===== src/rtl/sync_fifo_pkg.sv =====
// ============================================================================
// Module   : sync_fifo_pkg
// Brief    : Shared constants and helpers for the synchronous FIFO family.
// Revision : 1.0 - initial release
// ============================================================================
`default_nettype none

package sync_fifo_pkg;

   // Read-port modes: combinational head (first-word-fall-through) or output flop
   localparam int FIFO_OUT_COMB = 0;
   localparam int FIFO_OUT_REG  = 1;

   // Advance a pointer and wrap explicitly at depth-1, so any depth works
   function automatic int unsigned next_ptr(input int unsigned ptr, input int unsigned depth);
      return (ptr >= depth - 32'd1) ? 32'd0 : ptr + 32'd1;
   endfunction

endpackage

`default_nettype wire


===== src/rtl/sync_fifo_mem.sv =====
// ============================================================================
// Module   : sync_fifo_mem
// Brief    : DEPTH x WIDTH register array, one write port, one asynchronous
//            read port, no reset (contents are don't-care until written).
// Revision : 1.0 - initial release
// ============================================================================
`default_nettype none

module sync_fifo_mem #(
   parameter int DEPTH = 4,
   parameter int WIDTH = 8,
   localparam int ADDR_W = (DEPTH > 1) ? $clog2(DEPTH) : 1
) (
   input  logic              clk,
   input  logic              wr_en,
   input  logic [ADDR_W-1:0] wr_addr,
   input  logic [WIDTH-1:0]  wr_data,
   input  logic [ADDR_W-1:0] rd_addr,
   output logic [WIDTH-1:0]  rd_data
);

   logic [WIDTH-1:0] mem_q [DEPTH];

   // Write the addressed entry; storage is deliberately left without reset
   always_ff @(posedge clk) begin
      if (wr_en) mem_q[wr_addr] <= wr_data;
   end

   assign rd_data = mem_q[rd_addr];

endmodule

`default_nettype wire


===== src/rtl/sync_fifo_hs.sv =====
// ============================================================================
// Module   : sync_fifo_hs
// Brief    : Single-clock valid/ready FIFO, any depth >= 2, optional output
//            register, programmable almost-full/empty, level output, flush.
//            Define SYNC_FIFO_HS_ERR_FLAGS_EN to enable the sticky
//            overflow/underflow flags (otherwise they read 0).
// Revision : 1.0 - initial release
// ============================================================================
`default_nettype none

module sync_fifo_hs
   import sync_fifo_pkg::*;
#(
   parameter int DEPTH   = 4,
   parameter int WIDTH   = 8,
   parameter int OUT_REG = FIFO_OUT_COMB,
   localparam int CNT_W  = $clog2(DEPTH + 1)
) (
   input  logic             clk,
   input  logic             rstn,
   input  logic             wr_valid,
   output logic             wr_ready,
   input  logic [WIDTH-1:0] wr_data,
   output logic             rd_valid,
   input  logic             rd_ready,
   output logic [WIDTH-1:0] rd_data,
   input  logic             flush,
   input  logic [CNT_W-1:0] afull_thr,
   input  logic [CNT_W-1:0] aempty_thr,
   output logic [CNT_W-1:0] level,
   output logic             full,
   output logic             empty,
   output logic             almost_full,
   output logic             almost_empty,
   output logic             overflow,
   output logic             underflow,
   input  logic             err_clr
);

   localparam int PTR_W = (DEPTH > 1) ? $clog2(DEPTH) : 1;

   logic [PTR_W-1:0] wr_ptr_q, wr_ptr_d, rd_ptr_q, rd_ptr_d;
   logic [CNT_W-1:0] level_q, level_d;
   logic [WIDTH-1:0] mem_rd_data;
   logic             push, pop, st_rd;

   // Status is derived only from the registered level: no rd_ready -> wr_ready path
   assign full         = (level_q == CNT_W'(DEPTH));
   assign empty        = (level_q == '0);
   assign wr_ready     = !full;
   assign almost_full  = (level_q >= afull_thr);
   assign almost_empty = (level_q <= aempty_thr);
   assign level        = level_q;
   assign push         = wr_valid & wr_ready;
   assign pop          = rd_valid & rd_ready;

   sync_fifo_mem #(.DEPTH(DEPTH), .WIDTH(WIDTH)) u_mem (
      .clk     (clk),
      .wr_en   (push & !flush),
      .wr_addr (wr_ptr_q),
      .wr_data (wr_data),
      .rd_addr (rd_ptr_q),
      .rd_data (mem_rd_data)
   );

   generate
      if (OUT_REG == FIFO_OUT_REG) begin : g_out_reg
         logic             ov_q, ov_d;
         logic [WIDTH-1:0] od_q, od_d;
         logic [CNT_W-1:0] st_cnt;
         logic             load;

         // level includes the flop, so storage holds level minus the flop's entry
         assign st_cnt = level_q - CNT_W'(ov_q);
         assign load   = (!ov_q || pop) && (st_cnt != '0);
         assign st_rd  = load;

         // Refill the output flop from the storage head when it frees up
         always_comb begin
            ov_d = ov_q;
            od_d = od_q;
            if (flush) begin
               ov_d = 1'b0;
            end else if (load) begin
               ov_d = 1'b1;
               od_d = mem_rd_data;
            end else if (pop) begin
               ov_d = 1'b0;
            end
         end

         // Output flop state, cleared asynchronously
         always_ff @(posedge clk or negedge rstn) begin
            if (!rstn) begin
               ov_q <= 1'b0;
               od_q <= '0;
            end else begin
               ov_q <= ov_d;
               od_q <= od_d;
            end
         end

         assign rd_valid = ov_q;
         assign rd_data  = od_q;
      end else begin : g_out_comb
         assign st_rd    = pop;
         assign rd_valid = !empty;
         assign rd_data  = mem_rd_data;
      end
   endgenerate

   // Pointer and level update; flush discards any same-cycle push or pop
   always_comb begin
      wr_ptr_d = wr_ptr_q;
      rd_ptr_d = rd_ptr_q;
      level_d  = level_q;
      if (flush) begin
         wr_ptr_d = '0;
         rd_ptr_d = '0;
         level_d  = '0;
      end else begin
         if (push)  wr_ptr_d = PTR_W'(next_ptr(32'(wr_ptr_q), DEPTH));
         if (st_rd) rd_ptr_d = PTR_W'(next_ptr(32'(rd_ptr_q), DEPTH));
         if (push && !pop)      level_d = level_q + CNT_W'(1);
         else if (pop && !push) level_d = level_q - CNT_W'(1);
      end
   end

   // Pointer and level registers
   always_ff @(posedge clk or negedge rstn) begin
      if (!rstn) begin
         wr_ptr_q <= '0;
         rd_ptr_q <= '0;
         level_q  <= '0;
      end else begin
         wr_ptr_q <= wr_ptr_d;
         rd_ptr_q <= rd_ptr_d;
         level_q  <= level_d;
      end
   end

`ifdef SYNC_FIFO_HS_ERR_FLAGS_EN
   logic ovf_q, ovf_d, udf_q, udf_d;

   // Sticky protocol-error flags; clear wins over a same-cycle set
   always_comb begin
      ovf_d = ovf_q | (wr_valid & !wr_ready);
      udf_d = udf_q | (rd_ready & !rd_valid);
      if (err_clr) begin
         ovf_d = 1'b0;
         udf_d = 1'b0;
      end
   end

   // Error flag registers, untouched by flush
   always_ff @(posedge clk or negedge rstn) begin
      if (!rstn) begin
         ovf_q <= 1'b0;
         udf_q <= 1'b0;
      end else begin
         ovf_q <= ovf_d;
         udf_q <= udf_d;
      end
   end

   assign overflow  = ovf_q;
   assign underflow = udf_q;
`else
   logic unused_err_clr;
   assign unused_err_clr = err_clr;
   assign overflow       = 1'b0;
   assign underflow      = 1'b0;
`endif

endmodule

`default_nettype wire

===== config.mk =====
export PLATFORM = ihp-sg13g2
export DESIGN_NAME = sync_fifo_hs
export DESIGN_NICKNAME = d
export VERILOG_FILES = /design/src/rtl/sync_fifo_pkg.sv /design/src/rtl/sync_fifo_mem.sv /design/src/rtl/sync_fifo_hs.sv
export SDC_FILE = /design/constraint.sdc
export NUM_CORES = 1
export LEC_CHECK = 0
export BUFFER_PORTS_ARGS = -buffer_cell sg13g2_buf_2
export CAP_MARGIN = 40
export CORE_ASPECT_RATIO = 0.8
export CORE_UTILIZATION = 59
export DETAILED_ROUTE_END_ITERATION = 6
export PLACE_DENSITY = 0.95
export SLEW_MARGIN = 30
export SYNTH_ARGS = -nofsm -noshare
export SYNTH_HDL_FRONTEND = slang
export SYNTH_SLANG_ARGS = --single-unit

===== constraint.sdc =====
create_clock -name clk -period 1.4 [get_ports clk]
set_input_delay 0.07 -clock clk [delete_from_list [all_inputs] [get_ports clk]]
set_output_delay 0.07 -clock clk [all_outputs]
set_load 0.01 [all_outputs]

# Word-level counts from Yosys, hierarchy flattened
# Memories as Yosys holds them, arrays and structs flattened.
# Cells that the tools add are included.
# totals
reg_bits,7
ram_bits,32
in_bits,20
out_inout_bits,19
n_memories,1
# mem_list
memory,words,width,read_ports,rd_ports_with_merged_regs,wr,line,source
u_mem.mem_q,4,8,1,0,1,sync_fifo_mem.sv:22,logic [WIDTH-1:0] mem_q [DEPTH];
# classes
addsub,4
n_lt_le_gt_ge,4
n_eq_ne,1
n_mux,11
bitwise,3
reduce_logical,11
# ops
op,count
2-bit 2-to-1 mux,6
3-bit 2-to-1 mux,3
1-bit logical NOT,5
2-bit by 1-bit adder with 2-bit output (second input constant),2
2-bit >= comparator (second input constant),2
2-bit nonzero test,2
3-bit by 1-bit adder with 3-bit output (second input constant),1
1-bit bitwise AND,3
3-bit == test (second input constant),1
3-bit >= comparator,1
3-bit less-or-equal comparator,1
3-bit logical NOT,1
3-bit nonzero test,1
3-bit by 1-bit subtractor with 3-bit output (second input constant),1
1-bit logical AND,2
1-bit 2-to-1 mux,2

# Depth between registers and ports, before layout
# Gate-level depths: netlist (run 1).
# logic_depth
ltp_word,8
ltp_mapped,6

# Hierarchy
# From an unflattened synthesis (run 1), not the netlist that was laid out.
# unflattened
hier_cells,160
hier_area_um2,3661.5
# modules_own_cells
mod,n_inst,cells_each,area_each_um2
sync_fifo_mem,1,83,2561.9
sync_fifo_hs,1,77,1099.5

# Least setup slack after synthesis (run 1)
# Ideal clock, no wire load.
# synth_timing
path_type,flip-flop to flip-flop
from,register level_q[2] (netlist: level[2])
to,register rd_ptr_q[1]
setup_time_ps,118
arrival_ps,845
slack_ps,437
stages_incl_launch_ff,7
n_path_buf,1
cell_sequence,dfrbpq_1 buf_16 nor3_1 inv_1 nand3_1 xor2_1 nor2_1
# synth_between
elab_chain_len,4
# synth_lines
item,line,source
start: declaration,sync_fifo_hs.sv:43,"logic [CNT_W-1:0] level_q, level_d;"
start signal: assignment,sync_fifo_hs.sv:138,level_q <= level_d;
3-bit logical NOT,sync_fifo_hs.sv:49,assign empty = (level_q == '0);
net empty,sync_fifo_hs.sv:32,"output logic empty,"
1-bit logical NOT,sync_fifo_hs.sv:107,assign rd_valid = !empty;
net rd_valid,sync_fifo_hs.sv:24,"output logic rd_valid,"
1-bit bitwise AND,sync_fifo_hs.sv:55,assign pop = rd_valid & rd_ready;
2-bit nonzero test (no source line),-,
end signal: assignment,sync_fifo_hs.sv:137,rd_ptr_q <= rd_ptr_d;
end: declaration,sync_fifo_hs.sv:42,"logic [PTR_W-1:0] wr_ptr_q, wr_ptr_d, rd_ptr_q, rd_ptr_d;"
# The timed path passes the listed nets, and every way through them passes these cells.
# A chain may end at the register's enable or synchronous reset.

# Worst setup path in the final report (run 1)
# layout_timing
from,register level_q[1] (netlist: level[1])
to,memory u_mem.mem_q[2][1]
# layout_between
elab_chain_len,6
# layout_lines
item,line,source
3-bit == test,sync_fifo_hs.sv:48,assign full = (level_q == CNT_W'(DEPTH));
1-bit logical NOT,sync_fifo_hs.sv:50,assign wr_ready = !full;
1-bit bitwise AND,sync_fifo_hs.sv:54,assign push = wr_valid & wr_ready;
1-bit bitwise AND,sync_fifo_hs.sv:59,".wr_en (push & !flush),"
1-bit 2-to-1 mux,sync_fifo_mem.sv:26,if (wr_en) mem_q[wr_addr] <= wr_data;
1-bit 2-to-1 mux (not written as such),sync_fifo_mem.sv:26,
end: declaration,sync_fifo_mem.sv:22,
# No other way between the ends.

==> flow_metrics.tcl, run 1 <==
set metrics [dict create \
    status "completed" \
    grt_pass1_wl_mm 8.87 \
    antenna_cells 0 \
    die_h_um 104 \
    hold_path_class "primary input to flip-flop" \
    ys_seq_area_share_pct 54.0 \
    fin_crit_sh_pct 83.7 \
    fmax_ghz 0.854 \
    ys_top_cells_by_area "dfrbpq_1, mux2_1, mux4_1" \
    preCtsSetupSlack_ps 96.0 \
    die_x_um 122 \
    end_kind "flip-flop" \
    power_mw 2.85 \
    whs_ps 64.2 \
    rsz0062_at_grt "no" \
    synth_top_area_share_pct 54.0 \
    min_from "wr_data[7]" \
    dr.pass1.iters 4 \
    synth_largest_area_cell "dfrbpq_1" \
    crit_family "simple AND/OR/NAND/NOR gates" \
    wl_mm 5.78 \
    slew_viol_final 0 \
    metal3_length_mm 2.31 \
    start_util_pct 64.0 \
    highest_layer "Metal4" \
    critPathBufInv 0 \
    clock_latency_ps 220 \
    grt_util_all_layers_pct 6.40 \
    synth-seq-cells 39 \
    ant_nets 0 \
    crit_path_cell_trace "nor2_2, a21oi_2, nand3_1, mux2_1" \
    n_tap_cell 0 \
    fp.coreArea_um2 5520 \
    power.density_nw_per_um2 689 \
    htree_levels 3 \
    netlist_instances 148 \
    final_cells 224 \
    post-route-min-period_ps 1170 \
    syn_to_final_growth_pct 16.8 \
    placedInstanceArea_um2 3980 \
    final_cell_mix "dfrbpq_1, buf_2, mux2_1" \
    gr-total-overflow 0 \
    drive_gt1_share_pct 22.8 \
    finalSetupTns_ps 0 \
    place_hpwl_mm 4.43 \
    synth_ff_type "dfrbpq_1" \
    num_rows 17 \
    critPathLaunchType "flip-flop" \
    yosys_warnings 1 \
    rr_worst_depth 4 \
    wl_per_cell_um 25.8 \
    setup_viol 0 \
    grt_pass1_vias 1310 \
    fillers 229 \
    route.detailed.drc 0 \
    wl_metal4_um 11 \
    arrival_ps 1270 \
    required_ps 1500 \
    fin_skew_ps 4.26 \
    whs_path_depth 2 \
    finalCoreUtilization_pct 74.8 \
    final_area_um2 4130 \
    crit_fanout 8 \
    cts_tree "built" \
    worst_path_max_delay_cell "nand3_1" \
    cap_violations 0 \
    numClockSinks 39 \
    worst-slew-pin-transition_ps 515 \
    cts.path.max_buffers 2 \
    antenna_found_initial 0 \
    vias 1203 \
    place_congestion 0.468 \
    drv_fanout 0 \
    max_slew_margin_pct 79.4 \
    portBuffers 35 \
    ir_drop_mv 5.27 \
    grt_max_degree 9 \
    hold_viol 0 \
    avgSynthCellArea_um2 23.9 \
    crit_cells 4 \
    reg2reg_from "level[1]" \
    startpoint "level[1]" \
    slowest_delay_ps 460 \
    drt-metal2-wl_mm 3.47 \
    drt_iter0_markers 67 \
    clkTransAtPathRegs_ps 40 \
    avgViaCountPerCell 5.37 \
    ioPinCount 39 \
    root_buffer "buf_4" \
    synth_cell_types 33 \
    finalWorstSetupSlack_ps 228 \
    dp_cells 213 \
    final_common_cell "dfrbpq_1" \
    p_leak_nw 112 \
    numCtsBuffers 9 \
    dieArea_um2 12700 \
    crit_type "flip-flop to flip-flop" \
    netlist_area_um2 3540 \
    fin_nets 245 \
]
final cells by class:
type / count / area, µm² / share of cell area [%]
tie: 34 / 247 / 5.98
timing repair buffer: 45 / 399 / 9.67
clock inverter: 1 / 5.44 / 0.132
multi-input combinational: 88 / 1380 / 33.3
sequential: 39 / 1910 / 46.3
clock buffer: 9 / 131 / 3.16
inverter: 8 / 61.7 / 1.49
routing by layer:
layer	up-vias	global-route usage (%)
Metal5	-	0
Metal4	0	0
Metal3	4	9.29
Metal1	687	-
Metal2	512	17.1
where the power goes:
part	switching [mW]	internal [mW]	total [mW]
logic	0.158	0.269	0.427
clock network	0.228	0.237	0.465
registers	0.0961	1.86	1.95
total	0.482	2.36	2.85
path summary, 6_finish.rpt:
kind	end	slack [ps]
worst max-delay path	u_mem.mem_q[2][1]	230
worst min-delay path	u_mem.mem_q[0][7]	60
worst max register to register	u_mem.mem_q[2][1]	230
worst min register to register	u_mem.mem_q[3][0]	320
max in group asynchronous	rd_ptr_q[0]	1280
min in group asynchronous	level[1]	100
kinds of logic after synthesis:
| kind of cell | count (synthesis) | synth area share [%] |
|---|---|---|
| multiplexers | 41 | 25.6 |
| flip-flops | 39 | 54.0 |
| other | 2 | 0.410 |
| AND/OR/NAND/NOR | 30 | 7.85 |
| buffers and inverters | 19 | 6.67 |
| AO/OA/AOI/OAI | 14 | 4.26 |
| XOR/XNOR | 3 | 1.23 |
cells in the mapped netlist (2+ instances only):
| master | count |
|---|---|
| dfrbpq_1 | 39 |
| mux2_1 | 33 |
| mux4_1 | 8 |
| nor2_1 | 7 |
| inv_1 | 6 |
| buf_4 | 5 |
| o21ai_1 | 5 |
| nor2b_1 | 4 |
| a21oi_1 | 3 |
| nand2b_1 | 3 |
| nand3_1 | 3 |
| nand4_1 | 3 |
| nor4_1 | 3 |
| a221oi_1 | 2 |
| a22oi_1 | 2 |
| buf_1 | 2 |
| buf_2 | 2 |
| nand2_1 | 2 |
| xnor2_1 | 2 |
worst reg2reg max path, stage by stage (launching register included):
cell and delay, ps:
dfrbpq_1 190, nor2_2 50, a21oi_2 120, nand3_1 460, mux2_1 240
sequential cells by signal (all words and copies together), names as in the netlist:
signal and count:
level 3, rd_ptr_q 2, u_mem.mem_q 32, wr_ptr_q 2
timing repair:
action                                  4_1_cts  5_1_grt
endpoints found under the setup margin        0        4
endpoints found under the hold margin         0        0
hold buffers                                  0        0
gates resized for setup                       0        0
setup buffers                                 0        1
Power figures use the tool's default switching activity.
==> inputs of run 2 (changes only) <==
Settings changed: CORE_UTILIZATION 59 to 55, PLACE_DENSITY 0.95 to 0.91.
Clock period 1.4 ns to 1.18 ns, I/O delays scaled along.
==> flow_metrics.tcl, run 2 (synthesized netlist as in run 1, its figures left out) <==
set metrics [dict create \
    status "completed" \
    drive_gt1_share_pct 24.9 \
    arrival_ps 1050 \
    antenna_found_initial 0 \
    avgViaCountPerCell 5.56 \
    ir_drop_mv 4.78 \
    numCtsBuffers 9 \
    combPwrFrac_pct 15.4 \
    grt_pass1_vias 1439 \
    cts.path.max_buffers 2 \
    ant_nets 0 \
    crit_fanout 6 \
    top_register "u_mem.mem_q" \
    critPathLaunchType "flip-flop" \
    max_slew_margin_pct 91.8 \
    dieArea_um2 13300 \
    required_ps 1120 \
    grt_util_all_layers_pct 6.59 \
    portBuffers 35 \
    p_int_mw 2.82 \
    grt_max_degree 9 \
    worst-slew-pin-transition_ps 206 \
    power.density_nw_per_um2 797 \
    drt_iter0_markers 74 \
    crit_type "flip-flop to primary output" \
    antenna_cells 0 \
    fmax_ghz 0.905 \
    clockPowerShare_pct 16.5 \
    vias 1318 \
    gr-total-overflow 0 \
    syn_to_final_growth_pct 20.5 \
    dr.pass1.iters 4 \
    whs_path_depth 2 \
    cts-hold-fix-buffers 0 \
    hold_viol 0 \
    start_util_pct 58.2 \
    rsz0062_at_grt "no" \
    final_common_cell "buf_2" \
    largest_register_ffs 32 \
    p_leak_nw 142 \
    p_sw_mw 0.579 \
    switching_share_pct 17.0 \
    cts_tree "built" \
    route.detailed.drc 0 \
    n_tap_cell 0 \
    setup_viol 0 \
    fp.coreArea_um2 6070 \
    fin_skew_ps 3.62 \
    final_cell_mix "buf_2, dfrbpq_1, mux2_1" \
    end_kind "primary output" \
    rr_worst_depth 6 \
    wl_per_cell_um 24.5 \
    r2r_setup_slack_ps 100 \
    share_seq_of_total_power_pct 68.1 \
    clock_latency_ps 220 \
    drv_fanout 0 \
    num_rows 18 \
    slew_viol_final 0 \
    place_hpwl_mm 4.62 \
    htree_levels 3 \
    die_x_um 125 \
    fin_nets 258 \
    post-route-min-period_ps 1100 \
    ioPinCount 39 \
    fin_crit_sh_pct 93.6 \
    root_buffer "buf_4" \
    finalWorstSetupSlack_ps 75.3 \
    finalCoreUtilization_pct 70.2 \
    fillers 264 \
    preCtsSetupSlack_ps -130 \
    numClockSinks 39 \
    wl_mm 5.82 \
    place_congestion 0.487 \
    clkTransAtPathRegs_ps 40 \
    grt_pass1_wl_mm 9.40 \
    hold_path_class "primary input to flip-flop" \
    die_h_um 107 \
    cap_violations 0 \
]
run 2: per-layer routing:
metal / global-route usage [%] / wire length, µm
Metal4: 0.339 / 152
Metal5: 0 / 0
Metal2: 16.6 / 3190
Metal3: 10.4 / 2470
run 2: worst max-delay path, stage by stage, from the launching register on:
cell and delay, ps:
dfrbpq_1 280, buf_4 200, mux4_1 240, buf_2 90
run 2: stage by stage:
step	hold WS, ps	cell area [µm²]	instances	setup TNS [ps]	power [mW]
6_report	32.9	4260	237	0	3.40
3_5_place_dp	257	4050	223	-1130	2.85
3_3_place_gp	253	4050	223	-342	2.83
4_1_cts	25.3	4210	235	0	3.40
2_1_floorplan	140	3770	180	0	2.66
5_1_grt	26.0	4260	237	0	3.53
run 2: power by group through the flow:
stage                     clock network (mW)  logic (mW)  registers (mW)
final                                  0.561       0.524            2.31
after floorplan                            0       0.366            2.30
after CTS                              0.568       0.519            2.32
after global routing                   0.615       0.571            2.34
after global placement                     0       0.501            2.33
after detailed placement                   0       0.515            2.34
run 2: layout make-up:
| class | instances | area (µm²) | share of cell area [%] |
|---|---|---|---|
| sequential | 39 | 1910 | 44.8 |
| tie | 34 | 247 | 5.79 |
| clock buffer | 9 | 131 | 3.07 |
| timing repair buffer | 58 | 524 | 12.3 |
| clock inverter | 1 | 5.44 | 0.128 |
| multi-input combinational | 88 | 1380 | 32.4 |
| inverter | 8 | 61.7 | 1.45 |
run 2: repair_timing:
action / 4_1_cts / 5_1_grt
endpoints found under the setup margin: 16 / 17
pin swaps: 1 / 1
setup buffers: 2 / 2
resized for setup: 1 / 5
run 2: path summary, 6_finish.rpt:
path,startpoint,to
max reg2reg,level[2],u_mem.mem_q[0][0]
min reg2reg,u_mem.mem_q[2][3],u_mem.mem_q[2][3]
max,rd_ptr_q[0],rd_data[6]
max in group asynchronous,rstn,rd_ptr_q[1]
min,rd_ready,level[2]
min in group asynchronous,rstn,wr_ptr_q[0]
==> inputs of run 3 (changes only) <==
Settings changed: CELL_PAD_IN_SITES_DETAIL_PLACEMENT set to 1, CELL_PAD_IN_SITES_GLOBAL_PLACEMENT set to 1, CORE_UTILIZATION 55 to 42, PLACE_DENSITY 0.91 to 0.87.
Clock period 1.18 ns to 1 ns, I/O delays scaled along.
==> flow_metrics.tcl, run 3 (synthesized netlist as in run 1, its figures left out) <==
set metrics [dict create \
    fmax_ghz 1.03 \
    grt_pass1_vias 1465 \
    grt_pass1_wl_mm 9.89 \
    route.detailed.drc 0 \
    hold_viol 0 \
    wl_per_cell_um 28.0 \
    drt_iter0_markers 92 \
    final_cell_mix "buf_2, dfrbpq_1, mux2_1" \
    drive_gt1_share_pct 30.7 \
    status "completed" \
    n_tap_cell 0 \
    die_h_um 117 \
    worst-slew-pin-transition_ps 164 \
    htree_levels 3 \
    ioPinCount 39 \
    top_register "u_mem.mem_q" \
    cap_violations 0 \
    final_cells 231 \
    hold_path_class "primary input to flip-flop" \
    grt_max_degree 9 \
    clock_latency_ps 220 \
    final_common_cell "buf_2" \
    fin_crit_sh_pct 97.3 \
    fp.coreArea_um2 8120 \
    power.density_nw_per_um2 926 \
    p_leak_nw 241 \
    numCtsBuffers 9 \
    setup_viol 0 \
    wl_mm 6.47 \
    fin_skew_ps 4.85 \
    crit_fanout 3 \
    largest_register_ffs 32 \
    fin_nets 252 \
    final_area_um2 4370 \
    clkTransAtPathRegs_ps 40 \
    end_kind "primary output" \
    cts_tree "built" \
    placedInstanceArea_um2 4070 \
    drv_fanout 0 \
    cts.path.max_buffers 2 \
    antenna_found_initial 0 \
    die_x_um 138 \
    critPathLaunchType "flip-flop" \
    whs_path_depth 2 \
    ant_nets 0 \
    slew_viol_final 0 \
    dr.pass1.iters 4 \
    arrival_ps 920 \
    rr_worst_depth 5 \
    dieArea_um2 16100 \
    max_slew_margin_pct 93.5 \
    avgViaCountPerCell 5.72 \
    syn_to_final_growth_pct 23.7 \
    antenna_cells 0 \
    ir_drop_mv 7.10 \
    num_rows 21 \
    vias 1322 \
    numClockSinks 39 \
    place_congestion 0.481 \
    place_hpwl_mm 4.69 \
    crit_type "flip-flop to primary output" \
    root_buffer "buf_4" \
    portBuffers 35 \
    gr-total-overflow 0 \
    post-route-min-period_ps 973 \
    start_util_pct 43.6 \
    dp_cells 217 \
    grt_util_all_layers_pct 5.57 \
    required_ps 950 \
    rsz0062_at_grt "yes" \
]
## run 3: layer usage
layer	share of wire, %	global-route usage, %	wire, µm
Metal5	0.56	0	36
Metal4	1.6	0	101
Metal2	59	15.3	3830
Metal3	39	8.01	2500
## run 3: what timing repair did
item,4_1_cts,5_1_grt
setup buffers,1,3
resized for setup,8,14
endpoints found under the setup margin,22,21
pin swaps,2,2
endpoints found under the hold margin,2,0
hold buffers,1,0
## run 3: cell type report
class	count	area (µm²)
fillers	506	3740
inverters	8	65.3
tie cells	34	247
multi-input cells	88	1400
flip-flops and latches	39	1920
clock inverters	1	5.44
repair buffers	52	610
clock buffers	9	131
## run 3: path summary, 6_finish.rpt
| path | start | to | slack (ps) |
|---|---|---|---|
| worst max-delay path | level[0] | almost_full | 30 |
| worst min-delay path | wr_data[5] | u_mem.mem_q[1][5] | 40 |
| worst max register to register | level[0] | level[0] | 30 |
| worst min register to register | u_mem.mem_q[1][2] | u_mem.mem_q[1][2] | 320 |
| max in group asynchronous | rstn | wr_ptr_q[1] | 900 |
| min in group asynchronous | rstn | rd_ptr_q[0] | 80 |
## run 3: worst max-delay path: stages, from the launching register on
cell,delay [ps]
dfrbpq_2,210
buf_8,80
nor2b_2,70
a21oi_2,70
o21ai_1,120
o21ai_1,70
buf_2,90
## run 3: power by group
group          switching [mW]  internal [mW]
Clock                   0.334          0.333
Sequential              0.135           2.61
Combinational           0.228          0.416
## run 3: per-stage QoR
stage | utilization (%) | worst slack [ps] | hold WS (ps) | power (mW) | TNS [ps]
floorplan | - | 37.0 | 131 | 3.14 | 0
global placement | 50.2 | -16.9 | 219 | 3.35 | -104
detailed placement | 50.2 | -39.8 | 224 | 3.37 | -280
CTS | 52.5 | 0.965 | 9.77 | 4.05 | 0
global route | 53.9 | -58.3 | 26.0 | 4.22 | -93.4
finish | 53.9 | 26.7 | 43.1 | 4.05 | 0
